<file path="config.mk">
export PLATFORM = ihp-sg13g2
export DESIGN_NAME = mult_div_unit_flat
export DESIGN_NICKNAME = d
export VERILOG_FILES = /design/src/rtl/mult_div_unit_if.sv /design/src/rtl/mult_div_unit.sv /design/src/flat_wrapper.sv
export SDC_FILE = /design/constraint.sdc
export NUM_CORES = 1
export LEC_CHECK = 0
export BUFFER_PORTS_ARGS = -buffer_cell sg13g2_buf_2
export CELL_PAD_IN_SITES_DETAIL_PLACEMENT = 1
export CELL_PAD_IN_SITES_GLOBAL_PLACEMENT = 1
export CORE_ASPECT_RATIO = 0.7
export CORE_MARGIN = 25
export CORE_UTILIZATION = 52
export DETAILED_ROUTE_END_ITERATION = 10
export HOLD_SLACK_MARGIN = 0.02
export PLACE_DENSITY_LB_ADDON = 0.12
export RECOVER_POWER = 50
export SYNTH_ARGS = -nofsm -noshare
export SYNTH_HDL_FRONTEND = slang
export SYNTH_SLANG_ARGS = --single-unit
</file>
<file path="constraint.sdc">
create_clock -name clock_i -period 7.4 [get_ports clock_i]
set_input_delay 0.37 -clock clock_i [delete_from_list [all_inputs] [get_ports clock_i]]
set_output_delay 0.37 -clock clock_i [all_outputs]
set_load 0.05 [all_outputs]
</file>
<file path="src/rtl/mult_div_unit_if.sv">
// Start/done bus between the datapath control FSM and the multiply/divide unit.
// The master issues operations; the slave returns the HI/LO pair and status pulses.
interface mult_div_unit_if #(
    parameter int WIDTH = 32
);
    logic             start;
    logic [1:0]       op;
    logic [WIDTH-1:0] a;
    logic [WIDTH-1:0] b;
    logic [WIDTH-1:0] hi;
    logic [WIDTH-1:0] lo;
    logic             busy;
    logic             done;
    logic             div_by_zero;

    modport master (
        output start, op, a, b,
        input  hi, lo, busy, done, div_by_zero
    );

    modport slave (
        input  start, op, a, b,
        output hi, lo, busy, done, div_by_zero
    );
endinterface

</file>
<file path="src/rtl/mult_div_unit.sv">
// Multicycle signed/unsigned multiply and divide producing a HI/LO pair.
// Works on magnitudes, one bit per cycle, and fixes the signs in the FINISH cycle.
module mult_div_unit #(
    parameter int WIDTH = 32
) (
    input  logic           clock_i,
    input  logic           reset_ni,
    mult_div_unit_if.slave bus
);
    localparam int CW = $clog2(WIDTH + 1);

    typedef enum logic [1:0] {S_IDLE, S_MUL, S_DIV, S_FINISH} state_t;

    state_t               state_q;
    logic [2*WIDTH-1:0]   acc_q;
    logic [WIDTH-1:0]     rem_q;
    logic [WIDTH-1:0]     opa_q;
    logic [WIDTH-1:0]     opb_q;
    logic [WIDTH-1:0]     hi_q;
    logic [WIDTH-1:0]     lo_q;
    logic [CW-1:0]        cnt_q;
    logic                 is_div_q;
    logic                 neg_res_q;
    logic                 neg_rem_q;
    logic                 dbz_flag_q;
    logic                 busy_q;
    logic                 done_q;
    logic                 dbz_q;

    logic                 signed_d;
    logic                 a_neg_d;
    logic                 b_neg_d;
    logic [WIDTH-1:0]     a_abs_d;
    logic [WIDTH-1:0]     b_abs_d;
    logic [WIDTH:0]       mul_sum_d;
    logic [WIDTH:0]       div_shift_d;
    logic [WIDTH:0]       div_diff_d;
    logic                 div_ge_d;
    logic [CW-1:0]        cnt_d;
    logic [2*WIDTH-1:0]   prod_d;
    logic [WIDTH-1:0]     quot_d;
    logic [WIDTH-1:0]     rem_d;

    always_comb begin
        signed_d    = ~bus.op[0];
        a_neg_d     = signed_d & bus.a[WIDTH-1];
        b_neg_d     = signed_d & bus.b[WIDTH-1];
        a_abs_d     = a_neg_d ? -bus.a : bus.a;
        b_abs_d     = b_neg_d ? -bus.b : bus.b;
        mul_sum_d   = {1'b0, acc_q[2*WIDTH-1:WIDTH]} + (acc_q[0] ? {1'b0, opa_q} : '0);
        div_shift_d = {rem_q, acc_q[WIDTH-1]};
        div_diff_d  = div_shift_d - {1'b0, opb_q};
        // Partial remainder is always below 2*divisor, so the MSB is a clean borrow.
        div_ge_d    = ~div_diff_d[WIDTH];
        cnt_d       = cnt_q - 1'b1;
        prod_d      = neg_res_q ? -acc_q : acc_q;
        quot_d      = neg_res_q ? -acc_q[WIDTH-1:0] : acc_q[WIDTH-1:0];
        rem_d       = neg_rem_q ? -rem_q : rem_q;
    end

    always_ff @(posedge clock_i) begin
        if (!reset_ni) begin
            state_q    <= S_IDLE;
            acc_q      <= '0;
            rem_q      <= '0;
            opa_q      <= '0;
            opb_q      <= '0;
            hi_q       <= '0;
            lo_q       <= '0;
            cnt_q      <= '0;
            is_div_q   <= 1'b0;
            neg_res_q  <= 1'b0;
            neg_rem_q  <= 1'b0;
            dbz_flag_q <= 1'b0;
            busy_q     <= 1'b0;
            done_q     <= 1'b0;
            dbz_q      <= 1'b0;
        end else begin
            done_q <= 1'b0;
            dbz_q  <= 1'b0;
            case (state_q)
                S_IDLE: begin
                    if (bus.start) begin
                        busy_q    <= 1'b1;
                        is_div_q  <= bus.op[1];
                        opa_q     <= a_abs_d;
                        opb_q     <= b_abs_d;
                        rem_q     <= '0;
                        cnt_q     <= CW'(WIDTH);
                        neg_res_q <= a_neg_d ^ b_neg_d;
                        neg_rem_q <= a_neg_d;
                        if (bus.op[1]) begin
                            acc_q <= {{WIDTH{1'b0}}, a_abs_d};
                            if (bus.b == '0) begin
                                dbz_flag_q <= 1'b1;
                                state_q    <= S_FINISH;
                            end else begin
                                state_q <= S_DIV;
                            end
                        end else begin
                            acc_q   <= {{WIDTH{1'b0}}, b_abs_d};
                            state_q <= S_MUL;
                        end
                    end
                end
                S_MUL: begin
                    acc_q <= {mul_sum_d, acc_q[WIDTH-1:1]};
                    cnt_q <= cnt_d;
                    if (cnt_d == '0) state_q <= S_FINISH;
                end
                S_DIV: begin
                    rem_q              <= div_ge_d ? div_diff_d[WIDTH-1:0] : div_shift_d[WIDTH-1:0];
                    acc_q[WIDTH-1:0]   <= {acc_q[WIDTH-2:0], div_ge_d};
                    cnt_q              <= cnt_d;
                    if (cnt_d == '0) state_q <= S_FINISH;
                end
                S_FINISH: begin
                    if (!dbz_flag_q) begin
                        if (is_div_q) begin
                            hi_q <= rem_d;
                            lo_q <= quot_d;
                        end else begin
                            hi_q <= prod_d[2*WIDTH-1:WIDTH];
                            lo_q <= prod_d[WIDTH-1:0];
                        end
                    end
                    busy_q     <= 1'b0;
                    done_q     <= 1'b1;
                    dbz_q      <= dbz_flag_q;
                    dbz_flag_q <= 1'b0;
                    state_q    <= S_IDLE;
                end
                default: state_q <= S_IDLE;
            endcase
        end
    end

    assign bus.hi          = hi_q;
    assign bus.lo          = lo_q;
    assign bus.busy        = busy_q;
    assign bus.done        = done_q;
    assign bus.div_by_zero = dbz_q;
endmodule
</file>
<file path="src/flat_wrapper.sv">
// flat-port wrapper written by rule: the top's interface ports become plain ports
module mult_div_unit_flat 
#(
    parameter int WIDTH = 32
)
  (clock_i, reset_ni, bus_start, bus_op, bus_a, bus_b, bus_hi, bus_lo, bus_busy, bus_done, bus_div_by_zero);
  mult_div_unit_if #(.WIDTH(WIDTH)) bus_i ();
  input  logic clock_i;
  input  logic reset_ni;
  input wire logic [$bits(bus_i.start)-1:0] bus_start;
  input wire logic [$bits(bus_i.op)-1:0] bus_op;
  input wire logic [$bits(bus_i.a)-1:0] bus_a;
  input wire logic [$bits(bus_i.b)-1:0] bus_b;
  output wire logic [$bits(bus_i.hi)-1:0] bus_hi;
  output wire logic [$bits(bus_i.lo)-1:0] bus_lo;
  output wire logic [$bits(bus_i.busy)-1:0] bus_busy;
  output wire logic [$bits(bus_i.done)-1:0] bus_done;
  output wire logic [$bits(bus_i.div_by_zero)-1:0] bus_div_by_zero;
  assign bus_i.start = bus_start;
  assign bus_i.op = bus_op;
  assign bus_i.a = bus_a;
  assign bus_i.b = bus_b;
  assign bus_hi = bus_i.hi;
  assign bus_lo = bus_i.lo;
  assign bus_busy = bus_i.busy;
  assign bus_done = bus_i.done;
  assign bus_div_by_zero = bus_i.div_by_zero;
  mult_div_unit #(.WIDTH(WIDTH)) u_core (.clock_i(clock_i), .reset_ni(reset_ni), .bus(bus_i));
endmodule
</file>
# Word level (Yosys, flattened, before mapping)
# Index checks and enable logic that the tools add are counted.
# W data, S select, Z words.
dict set report word_totals {
  register_bits 239
  latch_bits 0
  ram_bits 0
  romBits 0
  in_bits 69
  out_inout_bits 67
  wordCells 85
  n_memories 0
}
dict set report op_classes {
  n_addsub 8
  n_mul 0
  div 0
  n_lt_le_gt_ge 0
  n_eq_ne 7
  n_shift 0
  n_mux 29
  n_bitwise 6
  n_reduce_logical 19
}
# operator n
set ops {}
lappend ops {{$mux W32} 10}
lappend ops {{$mux W64} 2}
lappend ops {{$neg A32 Y32} 4}
lappend ops {{$pmux W32 S2} 2}
lappend ops {{$pmux W32 S3} 1}
lappend ops {{$neg A64 Y64} 1}
lappend ops {{$add A32 B33 Y33} 1}
lappend ops {{$sub A33 B32 Y33} 1}
lappend ops {{$logic_not A32 Y1} 1}
lappend ops {{$reduce_and A2 Y1} 9}
lappend ops {{$pmux W6 S2} 1}
lappend ops {{$reduce_bool A2 Y1} 4}
lappend ops {{$logic_not A6 Y1} 1}
lappend ops {{$mux W1} 6}
lappend ops {{$mux W2} 3}
lappend ops {{$mux W6} 1}
lappend ops {{$pmux W2 S3} 1}
lappend ops {{$sub A6 B1 Y6 const B} 1}
lappend ops {{$eq A2 B2 Y1 const B} 2}
lappend ops {{$ne A2 B1 Y1 const B} 2}
lappend ops {{$ne A2 B2 Y1 const B} 2}
lappend ops {{$pmux W1 S2} 2}
lappend ops {{$reduce_and A4 Y1} 1}
lappend ops {{$not A1 Y1} 3}
lappend ops {{other kinds (6)} 7}

# Longest topological paths before layout
# Gate-level depths: netlist of the first run.
dict set report logic_depth {
  depth_word 6
  ltp_mapped 21
  ltp_nobuf 14
}

# Worst setup path after synthesis of the first run
# No wires, ideal clock.
dict set report synth_path {
  path_type {input -> register}
  start {in bus_a[1]}
  end {reg u_core.acc_q[30]}
  setup_ns 0.124
  arrival_ns 2.615
  required_ns 7.276
  slack_ns 4.662
  stages 21
  path_buffers 7
  path_cell_list {buf_2 nor4_2 and4_1 buf_1 and4_1 buf_1 nand3b_1 buf_2 or4_1 buf_2 or4_1 buf_2 or4_1 buf_1 nor3_1 a21oi_1 xor2_1 nand2_1 o21ai_1 nand2_1 a21oi_1}
}
dict set report synth_via {
  elab_chain_cells 5
}
# element line_no
set synth_lines {}
lappend synth_lines {{start: declaration} flat_wrapper.sv:12} ;# input wire logic [$bits(bus_i.a)-1:0] bus_a;
lappend synth_lines {{$neg A32 Y32} mult_div_unit.sv:48} ;# a_abs_d = a_neg_d ? -bus.a : bus.a;
lappend synth_lines {{$mux W32} mult_div_unit.sv:48}
lappend synth_lines {{$mux W32} mult_div_unit.sv:92} ;# if (bus.op[1]) begin
lappend synth_lines {{$mux W64} mult_div_unit.sv:83} ;# if (bus.start) begin
lappend synth_lines {{$pmux W32 S3} mult_div_unit.sv:81} ;# case (state_q)
lappend synth_lines {{end signal: assignment} mult_div_unit.sv:93} ;# acc_q <= {{WIDTH{1'b0}}, a_abs_d};
lappend synth_lines {{end signal: assignment} mult_div_unit.sv:101} ;# acc_q <= {{WIDTH{1'b0}}, b_abs_d};
lappend synth_lines {{end signal: assignment} mult_div_unit.sv:107} ;# acc_q <= {mul_sum_d, acc_q[WIDTH-1:1]};
lappend synth_lines {{end: declaration} mult_div_unit.sv:15} ;# logic [2*WIDTH-1:0] acc_q;
# Every way passes these cells. The select of a mux whose other input is x is not followed.
# A chain may end at the register's enable or synchronous reset.

# Final worst setup path of the first run
dict set report layout_path {
  start {reg u_core.opb_q[21]}
  end {reg u_core.rem_q[4]}
}
dict set report layout_via {
  elab_chain_cells 3
}
# element line_no
set layout_lines {}
lappend layout_lines {{start: declaration} mult_div_unit.sv:18} ;# logic [WIDTH-1:0] opb_q;
lappend layout_lines {{start signal: assignment} mult_div_unit.sv:87} ;# opb_q <= b_abs_d;
lappend layout_lines {{$sub A33 B32 Y33} mult_div_unit.sv:52} ;# div_diff_d = div_shift_d - {1'b0, opb_q};
lappend layout_lines {{$mux W32} mult_div_unit.sv:112} ;# rem_q <= div_ge_d ? div_diff_d[WIDTH-1:0] : div_shift_d[WIDTH-1:0];
lappend layout_lines {{$pmux W32 S2} mult_div_unit.sv:81}
lappend layout_lines {{end signal: assignment} mult_div_unit.sv:112}
lappend layout_lines {{end: declaration} mult_div_unit.sv:16} ;# logic [WIDTH-1:0] rem_q;
# Every way passes these cells.

==> results.ini, run 1 <==
[run_status]
status=finished, final reports clean

[finish]
antennaDiodeCount=0
area_growth_pct=9.95
seq_area_um2=11700
final_cell_mix=nor2_1, buf_1, o21ai_1, nand2_1
fillers=4685
drive_gt1_share_pct=3.91
final_common_cell=nor2_1
multi_input_area_um2=19200
final_nets=2959

[logic_synthesis]
synth-seq-area-share_pct=34.3
yosys_most_used_dff=dfrbpq_1
synth_top_cell_area_share_pct=34.3
ys_types=34
netlist_area_um2=34200
synth-seq-cells=239
synth_area_leaders=dfrbpq_1, xnor2_1, nor2_1, o21ai_1, buf_1
yosysWarnings=1
yosysTopAreaCell=dfrbpq_1
synthCells=2618
syn_avg_cell_area_um2=13.0

[clock_network]
cts_resized=0
postCtsSetupBuffers=0
root_buffer=buf_16
ctsLongestPathBuffers=3
insertion_delay_ps=270
numCtsBuffers=39
clock_sinks=239
cts_tree=done
hold_buffers=0
htreeDepth=3
worst_setup_hold_path_clk_slew_ps=30

[global_routing]
grt_usage_pct=13.1
grt_pass1_vias=19366
grt_pass1_wl_um=144000
antenna_found_initial=0
grt_max_degree=9
overflow=0

[timing]
hold_slack_ps=284
relSlewSlack_pct=71.2
fin_tns_setup_ps=0
finClkSkew_ps=5.65
fin_crit_sh_pct=50.7
max_slew.worst_pin.slew_ps=723
fanout_violations=0
rsz0062_at_grt=false
maxSlewViolCount=0
hold_violations=0
fmax_ghz=0.267
min_period_ps=3750
setup_viol=0

[drt]
wl_per_cell_um=33.2
first_iter_violations=1447
routed-via-count=18830
dr.pass1.iters=5
metal2_length_um=46000
totalWireLength_um=96000
wl_metal4_um=4170
ant_nets=0
viasPerCell=6.51
detailroute.wirelength.metal3_um=45700
post-route-drc-count=0

[die]
chipWidth_um=356
start_util_pct=52.8
ioPinCount=136
die_area_um2=94200
fp-row-count=56
core_um2=64700
tap_cells=0
die_h_um=264

[place]
dp_hpwl_um=78700
portBuffers=135
gp_congestion=0.576

[setup_path]
crit_path_end_kind=register
crit_fanout=8
worstPathArrival_ps=3880
start_kind=register
critPathKind=reg2reg
reg2reg_depth=18
cp.required_ps=7530

[pwr]
seq_power_share_pct=48.2
p_int_mw=2.97
switching_share_pct=26.3
p_sw_mw=1.06
pwr-share-clk_pct=30.8
p_leak_nw=1560
ir_worst_vdd_mv=2.54
comb_power_share_pct=21.1
power_density_nw_per_um2=107

[min_path]
hp-class=reg2reg
hold_path_depth=2

[job]
max_cap_violations=0

power by group through the flow:
stage	Combinational [mW]	Sequential, mW	Clock (mW)
3_3_place_gp	0.793	1.95	0
3_5_place_dp	0.824	1.95	0
4_1_cts	0.833	1.94	1.24
6_report	0.848	1.94	1.24
5_1_grt	0.927	1.95	1.29
2_1_floorplan	0.652	1.90	0
layout make-up:
cell class	instances	area share, %
multi-input combinational	1939	51.0
sequential	239	31.2
timing repair buffer	337	6.82
clock buffer	41	4.95
tie	239	4.62
inverter	95	1.38
clock inverter	1	0.0145
critical path, cell delays in order, from the launching register on:
cell and delay [ps]:
dfrbpq_1 190, buf_1 180, nand2b_1 130, o21ai_1 60
nor4_1 350, and2_1 180, nor2b_1 100, a221oi_1 160
o21ai_1 190, a22oi_1 200, nor4_1 240, a221oi_1 120
o21ai_1 400, buf_1 270, buf_1 250, buf_1 210
nand3_1 140, xnor2_1 130, o21ai_1 100
state kept, by name (all words and copies together) (netlist names):
name,flops
u_core.cnt_q,6
u_core.acc_q,64
u_core.bus.div_by_zero,1
u_core.bus.busy,1
u_core.dbz_flag_q,1
u_core.state_q,2
u_core.neg_res_q,1
u_core.is_div_q,1
u_core.bus.hi,32
u_core.neg_rem_q,1
u_core.bus.lo,32
u_core.opa_q,32
u_core.bus.done,1
u_core.opb_q,32
u_core.rem_q,32
kinds of logic (layout without fill, tap and decap cells):
family          Yosys count  count (layout)  synth area share (%)
mux                      28              28                  1.49
flops                   239             239                  34.3
other cells               1             239                0.0212
compound gates          573             573                  16.6
simple gates           1061            1061                  26.5
xor+xnor                277             277                  11.8
buf+inv                 439             474                  9.39
final timing paths:
path / startpoint / endpoint / slack [ps]
max: u_core.opb_q[21]$_SDFFE_PN0P_ / u_core.rem_q[4]$_SDFFE_PN0P_ / 3650
min: u_core.bus.hi[26]$_SDFFE_PN0P_ / u_core.bus.hi[26]$_SDFFE_PN0P_ / 280
min reg2reg: u_core.bus.hi[26]$_SDFFE_PN0P_ / u_core.bus.hi[26]$_SDFFE_PN0P_ / 280
max reg2reg: u_core.opb_q[21]$_SDFFE_PN0P_ / u_core.rem_q[4]$_SDFFE_PN0P_ / 3650
through the flow:
stage / area, um^2 / total power, mW / util [%] / cells / setup slack (ps)
2_1_floorplan: 35900 / 2.56 / - / 2856 / 4660
3_3_place_gp: 35900 / 2.74 / 55.4 / 2849 / 4000
3_5_place_dp: 35900 / 2.77 / 55.4 / 2849 / 3780
4_1_cts: 37800 / 4.01 / 58.3 / 2891 / 3730
5_1_grt: 37600 / 4.16 / 58.0 / 2891 / 3340
6_report: 37600 / 4.03 / 58.0 / 2891 / 3650
cell usage after synthesis, types with 50 or more instances:
cell type,instances
a21oi_1,172
nor2_1,349
nand2_1,252
o21ai_1,265
xor2_1,99
a22oi_1,69
buf_1,297
nor3_1,80
nor2b_1,56
xnor2_1,178
inv_1,95
dfrbpq_1,239
a221oi_1,50
nand3_1,84
metal layers:
metal | track usage (%) | vias to the layer above | share of wire (%)
Metal4 | 0.358 | 17 | 4.3
Metal5 | 0 | - | 0.13
Metal3 | 22.4 | 600 | 48
Metal1 | - | 9173 | -
Metal2 | 30.5 | 9040 | 48
(Power assumes the default switching activity.)
==> inputs of run 2 (changes only) <==
- CORE_UTILIZATION: 52 -> 44
- clock period: 7.4 -> 3.4 ns (I/O delays scaled with it)
==> results.ini, run 2 (same netlist as run 1, synthesis figures left out) <==
[global_routing]
overflow=0  ; unchanged
antenna_found_initial=0  ; unchanged
grt_pass1_vias=19089  ; -1.4%
grt_max_degree=9  ; unchanged
grt_usage_pct=11.3  ; -1.8 points
grt_pass1_wl_um=143000  ; -0.43%

[timing]
fanout_violations=0  ; unchanged
fmax_ghz=0.318  ; +19%
min_period_ps=3150  ; -603 ps
hold_violations=0  ; unchanged
setup_viol=0  ; unchanged
finClkSkew_ps=7.80  ; +2.15 ps
max_slew.worst_pin.slew_ps=729  ; +6.32 ps
hold_slack_ps=199  ; -85.0 ps
maxSlewViolCount=0  ; unchanged
fin_crit_sh_pct=92.5  ; +42 points
relSlewSlack_pct=70.9  ; -0.25 points

[clock_network]
insertion_delay_ps=270  ; about the same
cts_tree=done
ctsLongestPathBuffers=3  ; unchanged
clock_sinks=239  ; unchanged
htreeDepth=3  ; unchanged
root_buffer=buf_16
worst_setup_hold_path_clk_slew_ps=30  ; about the same
numCtsBuffers=39  ; unchanged

[job]
max_cap_violations=0  ; unchanged

[run_status]
status=finished, final reports clean

[setup_path]
reg2reg_depth=18  ; unchanged
rrSetupSlack_ps=250  ; -3400 ps
reg2reg_to=u_core.rem_q[6]$_SDFFE_PN0P_
crit_fanout=8  ; unchanged
cp.required_ps=3540  ; -3990 ps
start_kind=register
r2r_start=u_core.opb_q[21]$_SDFFE_PN0P_
crit_path_end_kind=register
worstPathArrival_ps=3280  ; -600 ps
critPathKind=reg2reg

[drt]
wl_per_cell_um=33.3  ; +0.37%
dr.pass1.iters=5  ; unchanged
routed-via-count=18341  ; -2.6%
ant_nets=0  ; unchanged
viasPerCell=6.32  ; -3.0%
first_iter_violations=1137  ; -21%
post-route-drc-count=0  ; unchanged
totalWireLength_um=96700  ; +0.75%

[finish]
antennaDiodeCount=0  ; unchanged
largest_reg_flops=64  ; unchanged
drive_gt1_share_pct=4.34  ; +0.43 points
final_cell_mix=nor2_1, buf_1, o21ai_1, nand2_1
postLayoutCoreUtil_pct=49.2  ; -8.8 points
fillers=5584  ; +19%
final_nets=2970  ; +0.37%
top_register=u_core.acc_q
area_growth_pct=10.4
final_common_cell=nor2_1
multi_input_area_um2=19200  ; +0.17%
seq_area_um2=11700  ; unchanged

[place]
portBuffers=135  ; unchanged
gp_congestion=0.535  ; -7.2%
dp_hpwl_um=80100  ; +1.8%

[die]
ioPinCount=136  ; unchanged
fp-row-count=61  ; +8.9%
core_um2=76600  ; +18%
die_area_um2=108000  ; +15%
start_util_pct=44.6  ; -8.2 points
die_h_um=283  ; +7.1%
tap_cells=0  ; unchanged
chipWidth_um=383  ; +7.5%

[min_path]
min_to=u_core.dbz_flag_q$_SDFFE_PN0P_
hold_path_depth=4  ; +2
hp-class=in2reg
hold_start=bus_b[30]

[pwr]
p_leak_nw=2300  ; +48%
ir_worst_vdd_mv=4.41  ; +73%
power_density_nw_per_um2=233  ; +120%

==> run 2: cell count changes in the layout (fill, tap and decap cells not counted), sizes merged <==
cell,previous run,this run
buf,378,389
==> run 2: worst max-delay path: stages (launching register included) <==
cell and delay [ps]:
dfrbpq_1 210, buf_1 170, nand2b_1 120, o21ai_1 70, nor4_2 210, and2_1 190
nor2b_1 130, a221oi_1 110, buf_8 110, o21ai_1 130, a22oi_1 200, nor4_1 240
a221oi_1 120, o21ai_1 220, buf_2 240, buf_1 200, nand3_1 120, xnor2_1 120
o21ai_1 90
==> run 2: cell type report <==
cell class / instances / share of cell area (%)
clock buffers: 41 / 4.93
clock inverters: 1 / 0.0144
inverters: 95 / 1.37
multi-input cells: 1939 / 50.9
flip-flops and latches: 239 / 31.0
tie cells: 239 / 4.60
repair buffers: 348 / 7.11
==> run 2: repair_timing <==
item | in CTS | in global routing
setup buffers | 0 | 3
hold buffers | 0 | 0
pin swaps | 1 | 2
setup endpoints to repair | 1 | 38
resized for setup | 0 | 1
==> run 2: per-stage QoR <==
stage | power [mW] | instance area, um^2 | std cells | TNS (ps) | setup WS, ps
detailed placement | 6.06 | 36000 | 2857 | -5.16 | -5.16
CTS | 8.76 | 37800 | 2899 | 0 | 1.64
global placement | 6.00 | 36000 | 2857 | 0 | 146
floorplan | 5.56 | 35900 | 2856 | 0 | 862
global route | 9.10 | 37700 | 2902 | -51.0 | -19.9
finish | 8.78 | 37700 | 2902 | 0 | 254
==> run 2: worst max-delay path by stage <==
| stage | startpoint | endpoint | slack, ps | depth (start not counted) |
|---|---|---|---|---|
| 2_1_floorplan | bus_a[1] | u_core.acc_q[30]$_SDFFE_PN0P_ | 860 | 21 |
| 5_1_grt | u_core.opb_q[6]$_SDFFE_PN0P_ | u_core.rem_q[12]$_SDFFE_PN0P_ | -20 | 17 |
| 4_1_cts | u_core.opb_q[6]$_SDFFE_PN0P_ | u_core.rem_q[12]$_SDFFE_PN0P_ | 2 | 16 |
| 3_3_place_gp | u_core.opb_q[0]$_SDFFE_PN0P_ | u_core.rem_q[12]$_SDFFE_PN0P_ | 150 | 16 |
| 3_5_place_dp | u_core.opb_q[0]$_SDFFE_PN0P_ | u_core.rem_q[12]$_SDFFE_PN0P_ | -5 | 16 |
| 6_report | u_core.opb_q[21]$_SDFFE_PN0P_ | u_core.rem_q[6]$_SDFFE_PN0P_ | 250 | 18 |
==> run 2: power breakdown <==
group / total [mW] / internal (mW) / switching, mW
Sequential: 4.22 / 4.05 / 0.166
Combinational: 1.85 / 0.660 / 1.19
Clock: 2.71 / 1.76 / 0.950
Total: 8.78 / 6.47 / 2.31
==> run 2: metal layers <==
metal,track usage [%],wire length (um),vias to the layer above
Metal4,0,3080,5
Metal5,0,48,-
Metal3,19.5,45800,436
Metal1,-,-,9197
Metal2,26.3,47900,8703
